[src/rtl/ram_arbiter_pkg.sv]
// Shared types and constants for the two-port system RAM arbiter.
package ram_arbiter_pkg;

  // Default geometry of the 32 KiB system RAM.
  localparam int unsigned ADDR_W_DEF = 15;
  localparam int unsigned DATA_W_DEF = 8;

  // Requester identities, also the encoding of grant_dma.
  localparam logic REQ_CPU = 1'b0;
  localparam logic REQ_DMA = 1'b1;

  // Every transfer, read or write, walks the same four states.
  typedef enum logic [1:0] {
    IDLE   = 2'd0,
    ACCESS = 2'd1,
    READ   = 2'd2,
    DONE   = 2'd3
  } state_t;

endpackage

[src/rtl/ram_arbiter_if.sv]
// Bundles the two requester handshakes and the RAM pins.
// slave: the arbiter side; master: the CPU/DMA/RAM environment side.
interface ram_arbiter_if
  import ram_arbiter_pkg::*;
#(
  parameter int unsigned ADDR_W = ADDR_W_DEF,
  parameter int unsigned DATA_W = DATA_W_DEF
);

  // Requester 0: Z80 CPU bus interface
  logic              cpu_req;
  logic              cpu_we;
  logic [ADDR_W-1:0] cpu_addr;
  logic [DATA_W-1:0] cpu_wdata;
  logic              cpu_ack;
  logic [DATA_W-1:0] cpu_rdata;

  // Requester 1: DMA / loader port
  logic              dma_req;
  logic              dma_we;
  logic [ADDR_W-1:0] dma_addr;
  logic [DATA_W-1:0] dma_wdata;
  logic              dma_ack;
  logic [DATA_W-1:0] dma_rdata;

  // Single-port RAM pins
  logic [ADDR_W-1:0] ram_address;
  logic [DATA_W-1:0] ram_data_in;
  logic              ram_ce;
  logic              ram_rden;
  logic              ram_wren;
  logic [DATA_W-1:0] ram_q;

  // Current or last owner, 0=CPU, 1=DMA
  logic              grant_dma;

  modport slave (
    input  cpu_req, cpu_we, cpu_addr, cpu_wdata,
    output cpu_ack, cpu_rdata,
    input  dma_req, dma_we, dma_addr, dma_wdata,
    output dma_ack, dma_rdata,
    output ram_address, ram_data_in, ram_ce, ram_rden, ram_wren,
    input  ram_q,
    output grant_dma
  );

  modport master (
    output cpu_req, cpu_we, cpu_addr, cpu_wdata,
    input  cpu_ack, cpu_rdata,
    output dma_req, dma_we, dma_addr, dma_wdata,
    input  dma_ack, dma_rdata,
    input  ram_address, ram_data_in, ram_ce, ram_rden, ram_wren,
    output ram_q,
    input  grant_dma
  );

endinterface

[src/rtl/ram_arb_rr.sv]
// Two-way round-robin picker. The winner is combinational from the
// current requests; the priority pointer advances only when a grant is
// actually taken, so a losing requester is served at the next contest.
module ram_arb_rr
  import ram_arbiter_pkg::*;
(
  input  logic       clock,
  input  logic       reset_n,
  input  logic [1:0] req,
  input  logic       pick_en,
  output logic       winner
);

  // Requester that wins a contested pick; the other one was granted last.
  logic prio;

  // Single requester wins outright; on a tie the pointer decides.
  always_comb begin
    winner = REQ_CPU;
    if (req[REQ_CPU] && req[REQ_DMA]) begin
      winner = prio;
    end else if (req[REQ_DMA]) begin
      winner = REQ_DMA;
    end
  end

  // Hand priority to the requester that did not just win.
  always_ff @(posedge clock) begin
    if (!reset_n) begin
      prio <= REQ_CPU;
    end else if (pick_en && (req != 2'b00)) begin
      prio <= ~winner;
    end
  end

endmodule

[src/rtl/ram_arbiter.sv]
// Shares the single-port system RAM between the Z80 CPU (requester 0)
// and the DMA/loader port (requester 1). Each transfer takes four cycles:
// IDLE (arbitrate) -> ACCESS (RAM samples) -> READ (capture q) -> DONE (ack).
// All RAM pins and handshake outputs come straight from registers.
module ram_arbiter
  import ram_arbiter_pkg::*;
#(
  parameter int unsigned ADDR_W = ADDR_W_DEF,
  parameter int unsigned DATA_W = DATA_W_DEF
)(
  input  logic          clock,
  input  logic          reset_n,
  ram_arbiter_if.slave  bus
);

  state_t            state;
  logic              any_req;
  logic              winner;
  logic              xfer_we;
  logic              sel_we;
  logic [ADDR_W-1:0] sel_addr;
  logic [DATA_W-1:0] sel_wdata;

  assign any_req = bus.cpu_req | bus.dma_req;

  ram_arb_rr u_rr (
    .clock   (clock),
    .reset_n (reset_n),
    .req     ({bus.dma_req, bus.cpu_req}),
    .pick_en (state == IDLE),
    .winner  (winner)
  );

  // Route the winning requester's operands toward the RAM registers.
  always_comb begin
    sel_we    = bus.cpu_we;
    sel_addr  = bus.cpu_addr;
    sel_wdata = bus.cpu_wdata;
    if (winner == REQ_DMA) begin
      sel_we    = bus.dma_we;
      sel_addr  = bus.dma_addr;
      sel_wdata = bus.dma_wdata;
    end
  end

  // Transfer sequencer; requests are only looked at in IDLE.
  always_ff @(posedge clock) begin
    if (!reset_n) begin
      state <= IDLE;
    end else begin
      case (state)
        IDLE:    if (any_req) state <= ACCESS;
        ACCESS:  state <= READ;
        READ:    state <= DONE;
        DONE:    state <= IDLE;
        default: state <= IDLE;
      endcase
    end
  end

  // Latch owner and direction at the grant; later operand changes are ignored.
  always_ff @(posedge clock) begin
    if (!reset_n) begin
      bus.grant_dma <= REQ_CPU;
      xfer_we       <= 1'b0;
    end else if ((state == IDLE) && any_req) begin
      bus.grant_dma <= winner;
      xfer_we       <= sel_we;
    end
  end

  // RAM pins: enables rise at the grant, wren drops after one cycle so a
  // write lands exactly once, ce/rden drop entering DONE.
  always_ff @(posedge clock) begin
    if (!reset_n) begin
      bus.ram_address <= '0;
      bus.ram_data_in <= '0;
      bus.ram_ce      <= 1'b0;
      bus.ram_rden    <= 1'b0;
      bus.ram_wren    <= 1'b0;
    end else begin
      case (state)
        IDLE: begin
          if (any_req) begin
            bus.ram_address <= sel_addr;
            bus.ram_data_in <= sel_wdata;
            bus.ram_ce      <= 1'b1;
            bus.ram_rden    <= ~sel_we;
            bus.ram_wren    <= sel_we;
          end
        end
        ACCESS: begin
          bus.ram_wren <= 1'b0;
        end
        READ: begin
          bus.ram_ce   <= 1'b0;
          bus.ram_rden <= 1'b0;
        end
        DONE: begin
        end
        default: begin
          bus.ram_ce   <= 1'b0;
          bus.ram_rden <= 1'b0;
          bus.ram_wren <= 1'b0;
        end
      endcase
    end
  end

  // Acks pulse for the DONE cycle only; read data is captured from ram_q
  // while ce&rden still guarantee the bus is driven.
  always_ff @(posedge clock) begin
    if (!reset_n) begin
      bus.cpu_ack   <= 1'b0;
      bus.dma_ack   <= 1'b0;
      bus.cpu_rdata <= '0;
      bus.dma_rdata <= '0;
    end else begin
      bus.cpu_ack <= 1'b0;
      bus.dma_ack <= 1'b0;
      if (state == READ) begin
        if (bus.grant_dma == REQ_DMA) begin
          bus.dma_ack <= 1'b1;
          if (!xfer_we) bus.dma_rdata <= bus.ram_q;
        end else begin
          bus.cpu_ack <= 1'b1;
          if (!xfer_we) bus.cpu_rdata <= bus.ram_q;
        end
      end
    end
  end

endmodule
[src/flat_wrapper.sv]
// flat-port wrapper written by rule: the top's interface ports become plain ports
module ram_arbiter_flat import ram_arbiter_pkg::*;
#(
  parameter int unsigned ADDR_W = ADDR_W_DEF,
  parameter int unsigned DATA_W = DATA_W_DEF
)
  (clock, reset_n, bus_cpu_req, bus_cpu_we, bus_cpu_addr, bus_cpu_wdata, bus_cpu_ack, bus_cpu_rdata, bus_dma_req, bus_dma_we, bus_dma_addr, bus_dma_wdata, bus_dma_ack, bus_dma_rdata, bus_ram_address, bus_ram_data_in, bus_ram_ce, bus_ram_rden, bus_ram_wren, bus_ram_q, bus_grant_dma);
  ram_arbiter_if #(.ADDR_W(ADDR_W), .DATA_W(DATA_W)) bus_i ();
  input  logic clock;
  input  logic reset_n;
  input wire logic [$bits(bus_i.cpu_req)-1:0] bus_cpu_req;
  input wire logic [$bits(bus_i.cpu_we)-1:0] bus_cpu_we;
  input wire logic [$bits(bus_i.cpu_addr)-1:0] bus_cpu_addr;
  input wire logic [$bits(bus_i.cpu_wdata)-1:0] bus_cpu_wdata;
  output wire logic [$bits(bus_i.cpu_ack)-1:0] bus_cpu_ack;
  output wire logic [$bits(bus_i.cpu_rdata)-1:0] bus_cpu_rdata;
  input wire logic [$bits(bus_i.dma_req)-1:0] bus_dma_req;
  input wire logic [$bits(bus_i.dma_we)-1:0] bus_dma_we;
  input wire logic [$bits(bus_i.dma_addr)-1:0] bus_dma_addr;
  input wire logic [$bits(bus_i.dma_wdata)-1:0] bus_dma_wdata;
  output wire logic [$bits(bus_i.dma_ack)-1:0] bus_dma_ack;
  output wire logic [$bits(bus_i.dma_rdata)-1:0] bus_dma_rdata;
  output wire logic [$bits(bus_i.ram_address)-1:0] bus_ram_address;
  output wire logic [$bits(bus_i.ram_data_in)-1:0] bus_ram_data_in;
  output wire logic [$bits(bus_i.ram_ce)-1:0] bus_ram_ce;
  output wire logic [$bits(bus_i.ram_rden)-1:0] bus_ram_rden;
  output wire logic [$bits(bus_i.ram_wren)-1:0] bus_ram_wren;
  input wire logic [$bits(bus_i.ram_q)-1:0] bus_ram_q;
  output wire logic [$bits(bus_i.grant_dma)-1:0] bus_grant_dma;
  assign bus_i.cpu_req = bus_cpu_req;
  assign bus_i.cpu_we = bus_cpu_we;
  assign bus_i.cpu_addr = bus_cpu_addr;
  assign bus_i.cpu_wdata = bus_cpu_wdata;
  assign bus_cpu_ack = bus_i.cpu_ack;
  assign bus_cpu_rdata = bus_i.cpu_rdata;
  assign bus_i.dma_req = bus_dma_req;
  assign bus_i.dma_we = bus_dma_we;
  assign bus_i.dma_addr = bus_dma_addr;
  assign bus_i.dma_wdata = bus_dma_wdata;
  assign bus_dma_ack = bus_i.dma_ack;
  assign bus_dma_rdata = bus_i.dma_rdata;
  assign bus_ram_address = bus_i.ram_address;
  assign bus_ram_data_in = bus_i.ram_data_in;
  assign bus_ram_ce = bus_i.ram_ce;
  assign bus_ram_rden = bus_i.ram_rden;
  assign bus_ram_wren = bus_i.ram_wren;
  assign bus_i.ram_q = bus_ram_q;
  assign bus_grant_dma = bus_i.grant_dma;
  ram_arbiter #(.ADDR_W(ADDR_W), .DATA_W(DATA_W)) u_core (.clock(clock), .reset_n(reset_n), .bus(bus_i));
endmodule
[config.mk]
export PLATFORM = asap7
export DESIGN_NAME = ram_arbiter_flat
export DESIGN_NICKNAME = d
export VERILOG_FILES = /design/src/rtl/ram_arbiter_pkg.sv /design/src/rtl/ram_arbiter_if.sv /design/src/rtl/ram_arb_rr.sv /design/src/rtl/ram_arbiter.sv /design/src/flat_wrapper.sv
export SDC_FILE = /design/constraint.sdc
export NUM_CORES = 1
export LEC_CHECK = 0
export ABC_AREA = 1
export BUFFER_PORTS_ARGS = -buffer_cell BUFx2_ASAP7_75t_R
export CAP_MARGIN = 20
export CORE_MARGIN = 2.5
export CORE_UTILIZATION = 55
export CORNER = BC
export DETAILED_ROUTE_END_ITERATION = 8
export PLACE_DENSITY = 0.88
export SETUP_SLACK_MARGIN = 40.0
export SLEW_MARGIN = 20
export SYNTH_ARGS = -nofsm -noshare
export SYNTH_HDL_FRONTEND = slang
export SYNTH_SLANG_ARGS = --single-unit
[constraint.sdc]
# times in ps, capacitances in fF
create_clock -name clock -period 220 [get_ports clock]
set_input_delay 33 -clock clock [delete_from_list [all_inputs] [get_ports clock]]
set_output_delay 33 -clock clock [all_outputs]
set_load 2 [all_outputs]
Word-level counts from Yosys, hierarchy flattened
Cells that the tools add are included.
Word-level totals
  flip-flop bits (word level): 49
  input bits: 60
  output and inout port bits: 45
  word-level logic and storage cells: 50
Cells by class
  equality and inequality tests: 4
  multiplexer cells: 15
  bitwise logic cells: 5
  reduce and logical (&&, ||, !) cells: 13
Operators by type and width (count)
  15-bit 2-to-1 mux: 1
  1-bit 2-to-1 mux: 8
  8-bit 2-to-1 mux: 1
  2-bit one-hot mux with 4 select lines: 1
  2-bit AND reduction: 4
  1-bit one-hot mux with 2 select lines: 3
  3-bit AND reduction: 2
  2-bit nonzero test: 3
  2-bit equality test, second input constant: 2
  1-bit NOT: 4
  1-bit logical AND: 3
  2-bit by 1-bit equality test with 1-bit output, second input constant: 1
  2-bit logical NOT: 1
  2-bit 2-to-1 mux: 1
  2-bit by 1-bit != test with 1-bit output, second input constant: 1
  1-bit bitwise OR: 1

Longest topological paths before layout
Gate-level depths: netlist of the first run.
  depth in word-level cells: 6
  mapped depth: 7
  gate-level depth less buffers: 5

Cells and area by module
A second synthesis of the first run with hierarchy kept.
Unflattened totals
  cell total of the unflattened synthesis: 296
  area total of the unflattened synthesis: 37.296 um^2
Modules (own cells, without submodules)
  ram_arbiter: times used 1, cells an instance 288, area each 36.290 um^2, sequential area each 13.997 um^2
  ram_arb_rr: times used 1, cells an instance 8, area each 1.006 um^2, sequential area each 0.292 um^2

Worst setup path before layout of the first run
OpenSTA, ideal clock, no wires.
  path type: reg-to-reg
  from: register u_core.state[0]
  to: register, netlist name u_core.bus.ram_address[10]
  setup time: 13.9 ps
  data arrival time: 142.1 ps
  data required time: 206.1 ps
  setup slack: 64.0 ps
  cell stages (with the launch flop): 7
  path buffers: 1
  clock period less this slack: 156.0 ps
  path through: DFFHQNx1 NAND2x1 NOR2x2 INVx3 BUFx6f NAND2x1 AOI21x1
On the way
  word-level cells in the longest chain between the ends: 2
Ends and longest elaborated chain
  start: declaration: line ram_arbiter.sv:16  | state_t state;
  start signal: assignment: line ram_arbiter.sv:49  | state <= IDLE;
  start signal: assignment: line ram_arbiter.sv:52  | IDLE: if (any_req) state <= ACCESS;
  start signal: assignment: line ram_arbiter.sv:53  | ACCESS: state <= READ;
  2-bit logical NOT: line ram_arbiter.sv:82  | case (state)
  2-bit AND reduction (no line)
No other way between the ends.
A chain may end at the register's enable or synchronous reset.

Worst setup path after layout of the first run
  from: register, netlist name u_core.bus.grant_dma
  to: output port bus_grant_dma
RTL lines
  end: declaration: line flat_wrapper.sv:29  | output wire logic [$bits(bus_i.grant_dma)-1:0] bus_grant_dma;
No word-level cell between the ends.

==> report_table.html, run 1 <==
<table>
<tr><th>Metric</th><th>Value</th></tr>
<tr><th colspan="2">Timing</th></tr>
<tr><td>Rel. slew slack</td><td>68.0%</td></tr>
<tr><td>Timing-limited maximum frequency</td><td>about 5700 MHz</td></tr>
<tr><td>Final hold violation count</td><td>0</td></tr>
<tr><td>Unrepaired setup endpoints after global routing</td><td>false</td></tr>
<tr><td>Final period utilization</td><td>79.3%</td></tr>
<tr><td>Finish-stage setup viols</td><td>0</td></tr>
<tr><td>Max-slew violation count</td><td>0</td></tr>
<tr><td>Final critical delay including setup and external delays</td><td>around 170 ps</td></tr>
<tr><td>Final setup TNS</td><td>0 ps</td></tr>
<tr><td>Clock tree skew after final layout</td><td>between 3 and 4 ps</td></tr>
<tr><td>Worst slew pin tran</td><td>just over 100 ps</td></tr>
<tr><th colspan="2">Synthesis</th></tr>
<tr><td>Post-synthesis instance area</td><td>44.7 um2</td></tr>
<tr><td>Mapped Nets</td><td>431</td></tr>
<tr><td>Count of yosys warnings during synthesis</td><td>1</td></tr>
<tr><td>Number of distinct library cells after synthesis</td><td>20</td></tr>
<tr><td>Syn Area/Cell</td><td>approximately 0.12 um2</td></tr>
<tr><td>Post-Synthesis Cells</td><td>371</td></tr>
<tr><td>Seq cells post-synth</td><td>between 40 and 50</td></tr>
<tr><td>Sequential cell area fraction in the yosys report</td><td>32.0%</td></tr>
<tr><th colspan="2">Critical path</th></tr>
<tr><td>Kind of end point of the critical path</td><td>output pin</td></tr>
<tr><td>Combined buffer and inverter count along the critical path</td><td>2</td></tr>
<tr><td>Critical path's slowest cell</td><td>DFFHQNx1_ASAP7_75t_R</td></tr>
<tr><td>Kind of cell adding the most delay to the critical path</td><td>buffers and inverters</td></tr>
<tr><td>Data arrival time of the critical path</td><td>141 ps</td></tr>
<tr><td>Data required time of the worst path</td><td>187 ps</td></tr>
<tr><td>Cell-by-cell listing of the critical path</td><td>INVx2, BUFx2</td></tr>
<tr><td>Maximum fanout encountered on the critical timing path</td><td>11</td></tr>
<tr><td>Worst r2r src</td><td>u_core.state[0]</td></tr>
<tr><td>Longest individual stage delay on the worst path</td><td>about 46 ps</td></tr>
<tr><td>R2r setup slk</td><td>~48 ps</td></tr>
<tr><td>Reg2Reg Depth</td><td>5</td></tr>
<tr><td>WS Path Type</td><td>flop to output pin</td></tr>
<tr><td>Worst Setup Start Kind</td><td>flop</td></tr>
<tr><td>Capture instance of the worst register-to-register path</td><td>u_core.u_rr.prio</td></tr>
<tr><th colspan="2">Pwr</th></tr>
<tr><td>Portion of total power attributed to sequential cells</td><td>39.0%</td></tr>
<tr><td>Net load switching power</td><td>0.298 mW</td></tr>
<tr><td>Power density of the placed cells</td><td>18000 nW/um2</td></tr>
<tr><td>Switching Share</td><td>30.7%</td></tr>
<tr><td>Clock power frac</td><td>34.4%</td></tr>
<tr><td>Static Leak</td><td>29.1 nW</td></tr>
<tr><td>Max IR drop VDD</td><td>approximately 0.0058 V</td></tr>
<tr><td>Share of power burned in combinational logic</td><td>between 20% and 30%</td></tr>
<tr><td>Internal portion of total power</td><td>0.673 mW</td></tr>
<tr><th colspan="2">Clocking</th></tr>
<tr><td>Inserted Clock Buffers</td><td>5</td></tr>
<tr><td>Number of buffers between clock root and the deepest sink</td><td>2</td></tr>
<tr><td>Clock tree from TritonCTS</td><td>done</td></tr>
<tr><td>Clock H-tree levels</td><td>2</td></tr>
<tr><td>Number of buffers inserted to repair setup after CTS</td><td>0</td></tr>
<tr><td>Root cell of the clock tree</td><td>BUFx2_ASAP7_75t_R</td></tr>
<tr><td>CTS Hold Buffers Added</td><td>0</td></tr>
<tr><td>Source-to-sink clock delay at the later pin of the worst-skew pair</td><td>roughly 42 ps</td></tr>
<tr><td>Clock-pin slew of the registers on the worst-case setup and hold paths</td><td>between 30 and 40 ps</td></tr>
<tr><td>Clock sinks</td><td>between 40 and 50</td></tr>
<tr><th colspan="2">Cells and area</th></tr>
<tr><td>Most frequent cells in the layout</td><td>BUFx2_ASAP7_75t_R (109), INVx1_ASAP7_75t_R (93), AOI21x1_ASAP7_75t_R (68), DFFHQNx1_ASAP7_75t_R (49), NAND2x1_ASAP7_75t_R (45)</td></tr>
<tr><td>Share of layout cells above drive strength 1</td><td>29.1%</td></tr>
<tr><td>Area growth from synthesis to final layout</td><td>21.0%</td></tr>
<tr><td>Final Instance Area</td><td>54.1 um2</td></tr>
<tr><td>Antenna cells</td><td>0</td></tr>
<tr><td>Final net count</td><td>roughly 530</td></tr>
<tr><td>Most common cell after layout, fill and taps aside</td><td>BUFx2_ASAP7_75t_R</td></tr>
<tr><th colspan="2">Global routing</th></tr>
<tr><td>Total GRT Usage</td><td>6.41%</td></tr>
<tr><td>Final global-route overflow total</td><td>0</td></tr>
<tr><td>Global-route wire length before repair</td><td>1.63 mm</td></tr>
<tr><td>Maximum number of pins on one net before global-route repair</td><td>29</td></tr>
<tr><td>Vias in the first global route</td><td>3276</td></tr>
<tr><th colspan="2">Placement</th></tr>
<tr><td>Total placed instance area</td><td>52.4 um2</td></tr>
<tr><td>Final RePlAce weighted congestion</td><td>0.542</td></tr>
<tr><td>Detailed placer's ending HPWL</td><td>838 um</td></tr>
<tr><td>Total of buffers placed on input and output ports</td><td>between 100 and 150</td></tr>
<tr><th colspan="2">Route</th></tr>
<tr><td>Residual DRC</td><td>0</td></tr>
<tr><td>Via Count</td><td>3263</td></tr>
<tr><td>Wire length reported by the detailed router</td><td>1.03 mm</td></tr>
<tr><td>Initial drt markers</td><td>85</td></tr>
<tr><td>Average wire per standard cell</td><td>1.93 um</td></tr>
<tr><td>M2 routed wirelength after detailed routing</td><td>360 um</td></tr>
<tr><td>Routed wire length on M3</td><td>425 um</td></tr>
<tr><td>Router iterations before antenna repair</td><td>4</td></tr>
<tr><td>Remaining number of nets flagged by the antenna check after routing</td><td>0</td></tr>
<tr><td>Length of routed M4 wiring</td><td>around 140 um</td></tr>
<tr><td>Vias per std cell</td><td>6.15</td></tr>
<tr><th colspan="2">Floorplan</th></tr>
<tr><td>Die Area</td><td>approximately 200 um2</td></tr>
<tr><td>Core area</td><td>77.4 um2</td></tr>
<tr><td>Top-level I/O count</td><td>between 100 and 150</td></tr>
<tr><td>Row cnt</td><td>32</td></tr>
<tr><td>Starting utilization of the core area</td><td>57.7%</td></tr>
<tr><td>Overall die height</td><td>roughly 14 um</td></tr>
<tr><td>Die W</td><td>14.0 um</td></tr>
<tr><th colspan="2">Run status</th></tr>
<tr><td>Result of the run</td><td>finished, final reports clean</td></tr>
<tr><th colspan="2">Worst hold path</th></tr>
<tr><td>HP Class</td><td>primary input to flop</td></tr>
<tr><td>Cell depth of the worst min-delay path</td><td>3</td></tr>
<tr><td>Worst-case hold path end point</td><td>u_core.bus.cpu_rdata[4]</td></tr>
<tr><td>Hold path startpoint</td><td>bus_ram_q[4]</td></tr>
<tr><th colspan="2">Job</th></tr>
<tr><td>Max-capacitance violation count</td><td>0</td></tr>
</table>
state kept, by name (all words and copies together) (netlist names):
register                cells
u_core.bus.dma_rdata        8
u_core.bus.ram_ce           1
u_core.bus.grant_dma        1
u_core.bus.ram_wren         1
u_core.bus.ram_data_in      8
u_core.u_rr.prio            1
u_core.state                2
u_core.bus.cpu_rdata        8
u_core.bus.cpu_ack          1
u_core.bus.dma_ack          1
u_core.bus.ram_address     15
u_core.bus.ram_rden         1
u_core.xfer_we              1
kinds of logic after synthesis:
group	share of synthesized area, %
AND/OR/NAND/NOR	13.1
buffers and inverters	15.9
flip-flops	32.0
AO/OA/AOI/OAI	39.1
worst max path at each step:
stage               cells after the start                          to  slack, ps                 start
finish                                  2               bus_grant_dma         46  u_core.bus.grant_dma
global route                            5              u_core.xfer_we         40       u_core.state[0]
CTS                                     5  u_core.bus.ram_address[11]         45       u_core.state[0]
detailed placement                      5              u_core.xfer_we         31           bus_dma_req
global placement                        5              u_core.xfer_we         35           bus_dma_req
floorplan                               6  u_core.bus.ram_address[10]         64       u_core.state[0]
synthesized netlist by cell type:
cell type	number	share of area (%)
BUFx6f_ASAP7_75t_R	4	1.3
DFFHQNx1_ASAP7_75t_R	49	32
NOR2x1_ASAP7_75t_R	5	0.98
BUFx12f_ASAP7_75t_R	3	1.8
NOR2x2_ASAP7_75t_R	4	1.3
OA21x2_ASAP7_75t_R	2	0.46
NAND3x2_ASAP7_75t_R	1	0.65
INVx3_ASAP7_75t_R	1	0.16
AOI211x1_ASAP7_75t_R	25	9.8
BUFx3_ASAP7_75t_R	4	0.78
NAND2x1_ASAP7_75t_R	45	8.8
NAND2x2_ASAP7_75t_R	1	0.33
INVx1_ASAP7_75t_R	95	9.3
OAI21x1_ASAP7_75t_R	41	11
AND2x2_ASAP7_75t_R	2	0.39
BUFx2_ASAP7_75t_R	14	2.3
AOI21x1_ASAP7_75t_R	68	18
AND3x1_ASAP7_75t_R	3	0.59
AO21x1_ASAP7_75t_R	2	0.39
INVx2_ASAP7_75t_R	2	0.26
power by group through the flow:
| stage | Clock (mW) | Combinational [mW] | Sequential [mW] |
|---|---|---|---|
| finish | 0.334 | 0.258 | 0.379 |
| floorplan | 0 | 0.213 | 0.391 |
| CTS | 0.336 | 0.261 | 0.379 |
| global placement | 0 | 0.257 | 0.391 |
| detailed placement | 0 | 0.260 | 0.392 |
| global route | 0.345 | 0.273 | 0.381 |
layer usage:
metal  GRT usage, %  vias up  part of all wire (%)
M1                -     1345                     -
M2             12.4     1654                    35
M3             11.5      181                    41
M4             4.31       79                    14
M5             3.49        4                   9.7
M6                0        0                     0
M7                0        -                     0
repair_timing:
item	in CTS	in global routing
hold endpoints to repair	0	0
pin swaps	0	0
endpoints found under the setup margin	1	17
gates resized for setup	1	1
tightest hold or removal path: stages:
cell and delay [ps]:
BUFx2_ASAP7_75t_R 12, NAND2x1_ASAP7_75t_R 9, AOI21x1_ASAP7_75t_R 7
area by class of cell:
type / instances / area, um2
Multi-Input combinational cell: 199 / 23.3
Clock buffer: 8 / 1.68
Tap cell: 64 / 1.87
Inverter: 98 / 4.39
Fill cell: 426 / 23.4
Timing Repair Buffer: 113 / 8.54
Sequential cell: 49 / 14.3
stage by stage:
stage | instances | power [mW] | hold slack (ps) | util (%) | worst slack, ps
3_3_place_gp | 523 | 0.648 | 43.0 | 67.6 | 35.3
5_1_grt | 531 | 0.998 | 2.63 | 69.8 | 40.1
3_5_place_dp | 523 | 0.652 | 43.9 | 67.6 | 31.1
4_1_cts | 531 | 0.975 | 4.02 | 69.8 | 45.1
6_report | 531 | 0.971 | 4.39 | 69.8 | 45.5
2_1_floorplan | 371 | 0.603 | 33.0 | - | 64.0
Note: power is estimated with default switching activity, not from simulation.
==> run 2: changes to the inputs <==
--- a/config.mk
+++ b/config.mk
@@ -9,10 +9,10 @@
 export BUFFER_PORTS_ARGS = -buffer_cell BUFx2_ASAP7_75t_R
 export CAP_MARGIN = 20
 export CORE_MARGIN = 2.5
-export CORE_UTILIZATION = 55
+export CORE_UTILIZATION = 53
 export CORNER = BC
 export DETAILED_ROUTE_END_ITERATION = 8
-export PLACE_DENSITY = 0.88
+export PLACE_DENSITY = 0.85
 export SETUP_SLACK_MARGIN = 40.0
 export SLEW_MARGIN = 20
 export SYNTH_ARGS = -nofsm -noshare
==> constraint.sdc (replaced) <==
# times in ps, capacitances in fF
create_clock -name clock -period 170 [get_ports clock]
set_input_delay 25.5 -clock clock [delete_from_list [all_inputs] [get_ports clock]]
set_output_delay 25.5 -clock clock [all_outputs]
set_load 2 [all_outputs]
==> run 2 against run 1 <==
Net effect: sequential share of layout area fell by 3.5 points; clock power down 14%; non-clock buffer count is 83 higher; critical path type is now flop to flop.
==> report_table.html, run 2 (same netlist as run 1, synthesis figures left out) <==
<table>
<tr><th>Metric</th><th>Value</th></tr>
<tr><th colspan="2">Timing</th></tr>
<tr><td>Final hold violation count</td><td>0 (unchanged)</td></tr>
<tr><td>Rel. slew slack</td><td>75.9% (was 68.0%)</td></tr>
<tr><td>Final setup TNS</td><td>0 ps (unchanged)</td></tr>
<tr><td>Finish-stage setup viols</td><td>0 (unchanged)</td></tr>
<tr><td>Unrepaired setup endpoints after global routing</td><td>true (was false)</td></tr>
<tr><td>Timing-limited maximum frequency</td><td>6640 MHz</td></tr>
<tr><td>Final critical delay including setup and external delays</td><td>151 ps</td></tr>
<tr><td>Final period utilization</td><td>a little under 90%</td></tr>
<tr><td>Max-slew violation count</td><td>0 (unchanged)</td></tr>
<tr><td>Worst slew pin tran</td><td>77.2 ps (was 102 ps)</td></tr>
<tr><td>Setup slack after layout</td><td>19.3 ps (was 45.5 ps)</td></tr>
<tr><td>Clock tree skew after final layout</td><td>4.15 ps (was 3.57 ps)</td></tr>
<tr><th colspan="2">Critical path</th></tr>
<tr><td>Longest individual stage delay on the worst path</td><td>56 ps (was 46 ps)</td></tr>
<tr><td>Critical path's slowest cell</td><td>DFFHQNx2_ASAP7_75t_R (was DFFHQNx1_ASAP7_75t_R)</td></tr>
<tr><td>Kind of end point of the critical path</td><td>flop (was output pin)</td></tr>
<tr><td>Maximum fanout encountered on the critical timing path</td><td>16 (was 11)</td></tr>
<tr><td>WS Path Type</td><td>flop to flop (was flop to output pin)</td></tr>
<tr><td>Cell-by-cell listing of the critical path</td><td>NAND2x2, NOR2x2, BUFx6f, OAI21x1, AOI21x1 (was INVx2, BUFx2)</td></tr>
<tr><td>Data arrival time of the critical path</td><td>181 ps (was 141 ps)</td></tr>
<tr><td>Worst Setup Start Kind</td><td>flop (unchanged)</td></tr>
<tr><td>Data required time of the worst path</td><td>200 ps (was 187 ps)</td></tr>
<tr><th colspan="2">Route</th></tr>
<tr><td>Initial drt markers</td><td>48 (was 85)</td></tr>
<tr><td>Router iterations before antenna repair</td><td>4 (unchanged)</td></tr>
<tr><td>Wire length reported by the detailed router</td><td>1.23 mm (was 1.03 mm)</td></tr>
<tr><td>Residual DRC</td><td>0 (unchanged)</td></tr>
<tr><td>Remaining number of nets flagged by the antenna check after routing</td><td>0 (unchanged)</td></tr>
<tr><td>Via Count</td><td>3774 (was 3263)</td></tr>
<tr><td>Average wire per standard cell</td><td>2.00 um (was 1.93 um)</td></tr>
<tr><td>Vias per std cell</td><td>6.13 (was 6.15)</td></tr>
<tr><th colspan="2">Cells and area</th></tr>
<tr><td>Area of the multi-input gates</td><td>23.5 um2 (was 23.3 um2)</td></tr>
<tr><td>Most common cell after layout, fill and taps aside</td><td>BUFx3_ASAP7_75t_R (was BUFx2_ASAP7_75t_R)</td></tr>
<tr><td>Final Instance Area</td><td>62.4 um2 (was 54.1 um2)</td></tr>
<tr><td>Number of filler cells placed in the layout</td><td>386 (was 426)</td></tr>
<tr><td>Largest register FFs</td><td>15 (unchanged)</td></tr>
<tr><td>Register area</td><td>14.3 um2 (about the same)</td></tr>
<tr><td>Register with the most flip-flops</td><td>u_core.bus.ram_address (unchanged)</td></tr>
<tr><td>Most frequent cells in the layout</td><td>BUFx3_ASAP7_75t_R (110), INVx1_ASAP7_75t_R (89), BUFx2_ASAP7_75t_R (73), AOI21x1_ASAP7_75t_R (68), DFFHQNx1_ASAP7_75t_R (47) (was BUFx2_ASAP7_75t_R (109), INVx1_ASAP7_75t_R (93), AOI21x1_ASAP7_75t_R (68), DFFHQNx1_ASAP7_75t_R (49), NAND2x1_ASAP7_75t_R (45))</td></tr>
<tr><td>Antenna cells</td><td>0 (unchanged)</td></tr>
<tr><td>Area growth from synthesis to final layout</td><td>39.7% (was 21.0%)</td></tr>
<tr><td>Share of layout cells above drive strength 1</td><td>41.3% (was 29.1%)</td></tr>
<tr><td>Final net count</td><td>609 (was 526)</td></tr>
<tr><td>Number of standard cells in the layout, taps in and fillers out</td><td>616 (was 531)</td></tr>
<tr><th colspan="2">Clocking</th></tr>
<tr><td>Clock-pin slew of the registers on the worst-case setup and hold paths</td><td>34 ps (was 36 ps)</td></tr>
<tr><td>Clock tree from TritonCTS</td><td>done (unchanged)</td></tr>
<tr><td>Inserted Clock Buffers</td><td>5 (unchanged)</td></tr>
<tr><td>Root cell of the clock tree</td><td>BUFx2_ASAP7_75t_R (unchanged)</td></tr>
<tr><td>Source-to-sink clock delay at the later pin of the worst-skew pair</td><td>42 ps (about the same)</td></tr>
<tr><td>Clock sinks</td><td>49 (unchanged)</td></tr>
<tr><td>Clock H-tree levels</td><td>2 (unchanged)</td></tr>
<tr><td>Number of buffers between clock root and the deepest sink</td><td>2 (unchanged)</td></tr>
<tr><th colspan="2">Pwr</th></tr>
<tr><td>Power density of the placed cells</td><td>19600 nW/um2 (was 18000 nW/um2)</td></tr>
<tr><td>Power consumption</td><td>1.22 mW (was 0.971 mW)</td></tr>
<tr><td>Static Leak</td><td>38.0 nW (was 29.1 nW)</td></tr>
<tr><td>Max IR drop VDD</td><td>0.00520 V (was 0.00582 V)</td></tr>
<tr><th colspan="2">Placement</th></tr>
<tr><td>Total placed instance area</td><td>53.6 um2 (was 52.4 um2)</td></tr>
<tr><td>Final RePlAce weighted congestion</td><td>0.546 (was 0.542)</td></tr>
<tr><td>Setup slack at placement</td><td>11.8 ps (was 31.1 ps)</td></tr>
<tr><td>Number of instances in the placed design</td><td>533 (was 523)</td></tr>
<tr><td>Total of buffers placed on input and output ports</td><td>104 (unchanged)</td></tr>
<tr><td>Detailed placer's ending HPWL</td><td>869 um (was 838 um)</td></tr>
<tr><th colspan="2">Global routing</th></tr>
<tr><td>Global-route wire length before repair</td><td>1.84 mm (was 1.63 mm)</td></tr>
<tr><td>Vias in the first global route</td><td>3594 (was 3276)</td></tr>
<tr><td>Maximum number of pins on one net before global-route repair</td><td>27 (was 29)</td></tr>
<tr><td>Total GRT Usage</td><td>7.11% (was 6.41%)</td></tr>
<tr><td>Final global-route overflow total</td><td>0 (unchanged)</td></tr>
<tr><th colspan="2">Floorplan</th></tr>
<tr><td>Core area</td><td>81.3 um2 (was 77.4 um2)</td></tr>
<tr><td>Die W</td><td>14.2 um (was 14.0 um)</td></tr>
<tr><td>Row cnt</td><td>33 (was 32)</td></tr>
<tr><td>Overall die height</td><td>14.2 um (was 14.0 um)</td></tr>
<tr><td>Top-level I/O count</td><td>105 (unchanged)</td></tr>
<tr><td>Die Area</td><td>201 um2 (was 196 um2)</td></tr>
<tr><td>Starting utilization of the core area</td><td>54.9% (was 57.7%)</td></tr>
<tr><th colspan="2">Job</th></tr>
<tr><td>Max-capacitance violation count</td><td>0 (unchanged)</td></tr>
<tr><th colspan="2">Run status</th></tr>
<tr><td>Result of the run</td><td>finished, final reports clean (unchanged)</td></tr>
<tr><th colspan="2">Worst hold path</th></tr>
<tr><td>HP Class</td><td>primary input to flop (unchanged)</td></tr>
</table>
==> run 2: cell types whose count changed in the layout (fill, tap and decap cells not counted), moves of 3 or more <==
| cell | delta |
|---|---|
| BUFx2_ASAP7_75t_R | -36 |
| BUFx3_ASAP7_75t_R | +104 |
| BUFx6f_ASAP7_75t_R | +15 |
| INVx1_ASAP7_75t_R | -4 |
| INVx2_ASAP7_75t_R | +3 |
==> run 2: cell type report <==
class,instances,share of cell area [%]
multi-input combinational,199,37.6
timing repair buffer,196,27.6
sequential,49,22.9
inverter,98,7.20
tap,66,3.08
clock buffer,7,1.47
clock inverter,1,0.117
==> run 2: critical path: cells and delay by family (launching register included) <==
kind,cells,cell delay [ps]
flops,1,56
compound gates,2,23
simple gates,2,29
buf+inv,1,26
==> run 2: path summary, 6_finish.rpt <==
kind,endpoint,depth (start not counted),slack [ps],startpoint
hold reg to reg,u_core.bus.cpu_rdata[6],3,48,u_core.bus.cpu_rdata[6]
setup reg to reg,u_core.bus.ram_address[1],5,19,u_core.state[1]
setup / recovery,u_core.bus.ram_address[1],5,19,u_core.state[1]
hold / removal,u_core.bus.ram_rden,4,5,bus_cpu_we
==> run 2: routing by layer <==
metal  vias up  track usage (%)  wire length [um]
M1        1511                -                 -
M2        1936             13.8               410
M3         249             13.7               580
M4          78             4.15               150
M5           0             3.11                87
M6           0                0                 0
M7           -                0                 0
==> run 2: timing repair <==
| action | 4_1_cts | 5_1_grt |
|---|---|---|
| pin swaps | 8 | 8 |
| hold buffers | 9 | 0 |
| endpoints found under the setup margin | 90 | 90 |
| gates resized for setup | 60 | 7 |
| hold endpoints to repair | 20 | 0 |
| gates cloned | 1 | 0 |
| setup buffers | 40 | 25 |
==> run 2: report_power, final <==
group / switching (mW) / total (mW) / leakage, nW / internal (mW)
clock: 0.151 / 0.287 / 0.810 / 0.137
combinational: 0.245 / 0.442 / 29.1 / 0.196
sequential: 0.0146 / 0.492 / 8.07 / 0.478
total: 0.411 / 1.22 / 38.0 / 0.811
==> run 2: metrics by stage <==
step | utilization (%) | hold WS [ps]
2_1_floorplan | - | 25.7
3_3_place_gp | 66.0 | 43.0
3_5_place_dp | 66.0 | 43.4
4_1_cts | 73.6 | 3.24
5_1_grt | 76.7 | 2.52
6_report | 76.7 | 4.52
==> run 3: changes to the inputs <==
--- a/config.mk
+++ b/config.mk
@@ -8,7 +8,6 @@
 export ABC_AREA = 1
 export BUFFER_PORTS_ARGS = -buffer_cell BUFx2_ASAP7_75t_R
 export CAP_MARGIN = 20
-export CORE_MARGIN = 2.5
 export CORE_UTILIZATION = 53
 export CORNER = BC
 export DETAILED_ROUTE_END_ITERATION = 8
==> constraint.sdc (replaced) <==
# times in ps, capacitances in fF
create_clock -name clock -period 160 [get_ports clock]
set_input_delay 24 -clock clock [delete_from_list [all_inputs] [get_ports clock]]
set_output_delay 24 -clock clock [all_outputs]
set_load 2 [all_outputs]
==> run 3 against run 2 <==
Net effect: sequential cell count unchanged; non-clock buffer count increased by 17; sequential power increased by 6.5%; clock skew increased by 0.38 ps; largest power group is now combinational cells; highest routed layer unchanged.
==> report_table.html, run 3 (same netlist as run 1, synthesis figures left out) <==
<table>
<tr><th>Metric</th><th>Value</th></tr>
<tr><th colspan="2">Run status</th></tr>
<tr><td>Result of the run</td><td>finished, final reports clean (unchanged)</td></tr>
<tr><th colspan="2">Floorplan</th></tr>
<tr><td>Starting utilization of the core area</td><td>54.9% (unchanged)</td></tr>
<tr><td>Row cnt</td><td>33 (unchanged)</td></tr>
<tr><td>Die Area</td><td>125 um2 (was 201 um2)</td></tr>
<tr><td>Core area</td><td>81.3 um2 (unchanged)</td></tr>
<tr><td>Die W</td><td>11.2 um (was 14.2 um)</td></tr>
<tr><td>Overall die height</td><td>11.2 um (was 14.2 um)</td></tr>
<tr><td>Top-level I/O count</td><td>105 (unchanged)</td></tr>
<tr><th colspan="2">Timing</th></tr>
<tr><td>Final critical delay including setup and external delays</td><td>155 ps (was 151 ps)</td></tr>
<tr><td>Finish-stage setup viols</td><td>0 (unchanged)</td></tr>
<tr><td>Final period utilization</td><td>97.0% (was 88.6%)</td></tr>
<tr><td>Worst slew pin tran</td><td>70.6 ps (was 77.2 ps)</td></tr>
<tr><td>Final hold violation count</td><td>0 (unchanged)</td></tr>
<tr><td>Unrepaired setup endpoints after global routing</td><td>true (unchanged)</td></tr>
<tr><td>Clock tree skew after final layout</td><td>4.53 ps (was 4.15 ps)</td></tr>
<tr><td>Max-slew violation count</td><td>0 (unchanged)</td></tr>
<tr><td>Rel. slew slack</td><td>77.9% (was 75.9%)</td></tr>
<tr><td>Timing-limited maximum frequency</td><td>6440 MHz (was 6640 MHz)</td></tr>
<tr><th colspan="2">Critical path</th></tr>
<tr><td>Data required time of the worst path</td><td>197 ps (was 200 ps)</td></tr>
<tr><td>Longest individual stage delay on the worst path</td><td>54 ps (was 56 ps)</td></tr>
<tr><td>Maximum fanout encountered on the critical timing path</td><td>26 (was 16)</td></tr>
<tr><td>WS Path Type</td><td>flop to flop (unchanged)</td></tr>
<tr><td>Data arrival time of the critical path</td><td>192 ps (was 181 ps)</td></tr>
<tr><td>R2r setup slk</td><td>5 ps (was 19 ps)</td></tr>
<tr><td>Kind of end point of the critical path</td><td>flop (unchanged)</td></tr>
<tr><td>Worst r2r src</td><td>u_core.u_rr.prio (was u_core.state[1])</td></tr>
<tr><td>Critical path's slowest cell</td><td>DFFHQNx1_ASAP7_75t_R (was DFFHQNx2_ASAP7_75t_R)</td></tr>
<tr><td>Combined buffer and inverter count along the critical path</td><td>1 (unchanged)</td></tr>
<tr><td>Kind of cell adding the most delay to the critical path</td><td>flip-flops (unchanged)</td></tr>
<tr><td>Worst Setup Start Kind</td><td>flop (unchanged)</td></tr>
<tr><td>Capture instance of the worst register-to-register path</td><td>u_core.xfer_we (was u_core.bus.ram_address[1])</td></tr>
<tr><td>Reg2Reg Depth</td><td>4 (was 5)</td></tr>
<tr><td>Logic depth of the worst setup path including buffers</td><td>4 (was 5)</td></tr>
<tr><td>Cell-by-cell listing of the critical path</td><td>BUFx6f, AOI211x1, OAI21x1, AND2x2 (was NAND2x2, NOR2x2, BUFx6f, OAI21x1, AOI21x1)</td></tr>
<tr><th colspan="2">Pwr</th></tr>
<tr><td>Internal portion of total power</td><td>0.834 mW (was 0.811 mW)</td></tr>
<tr><td>Switching Share</td><td>37.0% (was 33.6%)</td></tr>
<tr><td>Net load switching power</td><td>0.491 mW (was 0.411 mW)</td></tr>
<tr><td>Share of power burned in combinational logic</td><td>42.2% (was 36.2%)</td></tr>
<tr><td>Max IR drop VDD</td><td>0.00681 V (was 0.00520 V)</td></tr>
<tr><td>Portion of total power attributed to sequential cells</td><td>39.6% (was 40.3%)</td></tr>
<tr><td>Static Leak</td><td>42.0 nW (was 38.0 nW)</td></tr>
<tr><td>Clock power frac</td><td>18.2% (was 23.5%)</td></tr>
<tr><td>Power density of the placed cells</td><td>20000 nW/um2 (was 19600 nW/um2)</td></tr>
<tr><th colspan="2">Clocking</th></tr>
<tr><td>Root cell of the clock tree</td><td>BUFx2_ASAP7_75t_R (unchanged)</td></tr>
<tr><td>Clock tree from TritonCTS</td><td>done (unchanged)</td></tr>
<tr><td>Clock-pin slew of the registers on the worst-case setup and hold paths</td><td>38 ps (was 34 ps)</td></tr>
<tr><td>Inserted Clock Buffers</td><td>5 (unchanged)</td></tr>
<tr><td>Clock H-tree levels</td><td>2 (unchanged)</td></tr>
<tr><td>Source-to-sink clock delay at the later pin of the worst-skew pair</td><td>44 ps (was 42 ps)</td></tr>
<tr><td>Clock sinks</td><td>49 (unchanged)</td></tr>
<tr><td>Number of buffers between clock root and the deepest sink</td><td>2 (unchanged)</td></tr>
<tr><th colspan="2">Global routing</th></tr>
<tr><td>Vias in the first global route</td><td>3906 (was 3594)</td></tr>
<tr><td>Global-route wire length before repair</td><td>1.77 mm (was 1.84 mm)</td></tr>
<tr><td>Maximum number of pins on one net before global-route repair</td><td>27 (unchanged)</td></tr>
<tr><td>Final global-route overflow total</td><td>0 (unchanged)</td></tr>
<tr><td>Total GRT Usage</td><td>11.0% (was 7.11%)</td></tr>
<tr><th colspan="2">Route</th></tr>
<tr><td>Residual DRC</td><td>0 (unchanged)</td></tr>
<tr><td>Router iterations before antenna repair</td><td>4 (unchanged)</td></tr>
<tr><td>Wire length reported by the detailed router</td><td>1.25 mm (was 1.23 mm)</td></tr>
<tr><td>Average wire per standard cell</td><td>1.96 um (was 2.00 um)</td></tr>
<tr><td>Initial drt markers</td><td>102 (was 48)</td></tr>
<tr><td>Via Count</td><td>4044 (was 3774)</td></tr>
<tr><td>Vias per std cell</td><td>6.36 (was 6.13)</td></tr>
<tr><td>Remaining number of nets flagged by the antenna check after routing</td><td>0 (unchanged)</td></tr>
<tr><th colspan="2">Cells and area</th></tr>
<tr><td>Number of filler cells placed in the layout</td><td>319 (was 386)</td></tr>
<tr><td>Largest register FFs</td><td>15 (unchanged)</td></tr>
<tr><td>Most common cell after layout, fill and taps aside</td><td>BUFx3_ASAP7_75t_R (unchanged)</td></tr>
<tr><td>Area of the multi-input gates</td><td>24.7 um2 (was 23.5 um2)</td></tr>
<tr><td>Final cell utilization of the core</td><td>81.5% (was 76.7%)</td></tr>
<tr><td>Antenna cells</td><td>0 (unchanged)</td></tr>
<tr><td>Final Instance Area</td><td>66.3 um2 (was 62.4 um2)</td></tr>
<tr><td>Share of layout cells above drive strength 1</td><td>48.4% (was 41.3%)</td></tr>
<tr><td>Most frequent cells in the layout</td><td>BUFx3_ASAP7_75t_R (120), INVx1_ASAP7_75t_R (82), BUFx2_ASAP7_75t_R (73), AOI21x1_ASAP7_75t_R (68), DFFHQNx1_ASAP7_75t_R (47) (was BUFx3_ASAP7_75t_R (110), INVx1_ASAP7_75t_R (89), BUFx2_ASAP7_75t_R (73), AOI21x1_ASAP7_75t_R (68), DFFHQNx1_ASAP7_75t_R (47))</td></tr>
<tr><td>Area growth from synthesis to final layout</td><td>48.3% (was 39.7%)</td></tr>
<tr><td>Final net count</td><td>629 (was 609)</td></tr>
<tr><td>Register with the most flip-flops</td><td>u_core.bus.ram_address (unchanged)</td></tr>
<tr><td>Register area</td><td>14.3 um2 (unchanged)</td></tr>
<tr><th colspan="2">Worst hold path</th></tr>
<tr><td>Hold path startpoint</td><td>bus_cpu_wdata[4] (was bus_cpu_we)</td></tr>
<tr><td>Cell depth of the worst min-delay path</td><td>5 (was 4)</td></tr>
<tr><td>HP Class</td><td>primary input to flop (unchanged)</td></tr>
<tr><td>Worst-case hold path end point</td><td>u_core.bus.ram_data_in[4] (was u_core.bus.ram_rden)</td></tr>
<tr><th colspan="2">Placement</th></tr>
<tr><td>Detailed placer's ending HPWL</td><td>736 um (was 869 um)</td></tr>
<tr><td>Final RePlAce weighted congestion</td><td>0.536 (was 0.546)</td></tr>
<tr><td>Total of buffers placed on input and output ports</td><td>104 (unchanged)</td></tr>
<tr><td>Total placed instance area</td><td>54.3 um2 (was 53.6 um2)</td></tr>
<tr><th colspan="2">Job</th></tr>
<tr><td>Max-capacitance violation count</td><td>0 (unchanged)</td></tr>
</table>
run 3: area by class of cell:
class | instances | area share (%)
clock inverters | 2 | 0.330
flip-flops and latches | 49 | 21.6
multi-input cells | 199 | 37.3
repair inverters | 3 | 0.616
well taps | 66 | 2.90
clock buffers | 6 | 0.726
inverters | 98 | 7.02
repair buffers | 213 | 29.5
run 3: worst reg2reg max path: cells and delay by family, from the launching register on:
kind / cells / stage delay, ps
flops: 1 / 54
compound gates: 2 / 53
buf+inv: 1 / 25
simple gates: 1 / 17
run 3: what timing repair did:
item / CTS / global route
cloned: 4 / 1
endpoints found under the setup margin: 93 / 94
pin swaps: 27 / 33
gates resized for setup: 83 / 32
setup buffers: 50 / 25
endpoints found under the hold margin: 21 / 0
hold buffers: 9 / 0
run 3: power by group through the flow:
stage | registers (mW) | clock network, mW | logic, mW
3_5_place_dp | 0.538 | 0 | 0.383
6_report | 0.524 | 0.241 | 0.559
2_1_floorplan | 0.539 | 0 | 0.301
5_1_grt | 0.526 | 0.250 | 0.576
3_3_place_gp | 0.538 | 0 | 0.377
4_1_cts | 0.522 | 0.239 | 0.497
run 3: worst max-delay path by stage:
stage	startpoint	to	slack [ps]
global placement	bus_cpu_req	u_core.xfer_we	7
floorplan	u_core.state[1]	u_core.bus.cpu_rdata[5]	14
detailed placement	bus_cpu_req	u_core.xfer_we	6
global route	u_core.state[0]	u_core.bus.cpu_rdata[5]	-3
CTS	u_core.state[0]	u_core.bus.cpu_rdata[5]	14
finish	u_core.u_rr.prio	u_core.xfer_we	5
run 3: stage by stage:
step	power [mW]	hold slack, ps	setup slack, ps	setup TNS (ps)	std cells
after global placement	0.915	43.1	6.82	0	539
after detailed placement	0.921	44.2	6.40	0	539
after floorplan	0.840	24.2	13.6	0	371
final	1.32	2.55	4.79	0	636
after CTS	1.26	1.65	13.8	0	610
after global routing	1.35	2.56	-3.00	-3.00	636
run 3: per-layer routing:
metal	track usage (%)	vias up	wire length [um]
M7	0	-	0
M6	0	0	0
M5	3.30	0	66
M4	3.54	75	130
M3	23.9	294	661
M2	22.6	2124	388
M1	-	1551	-
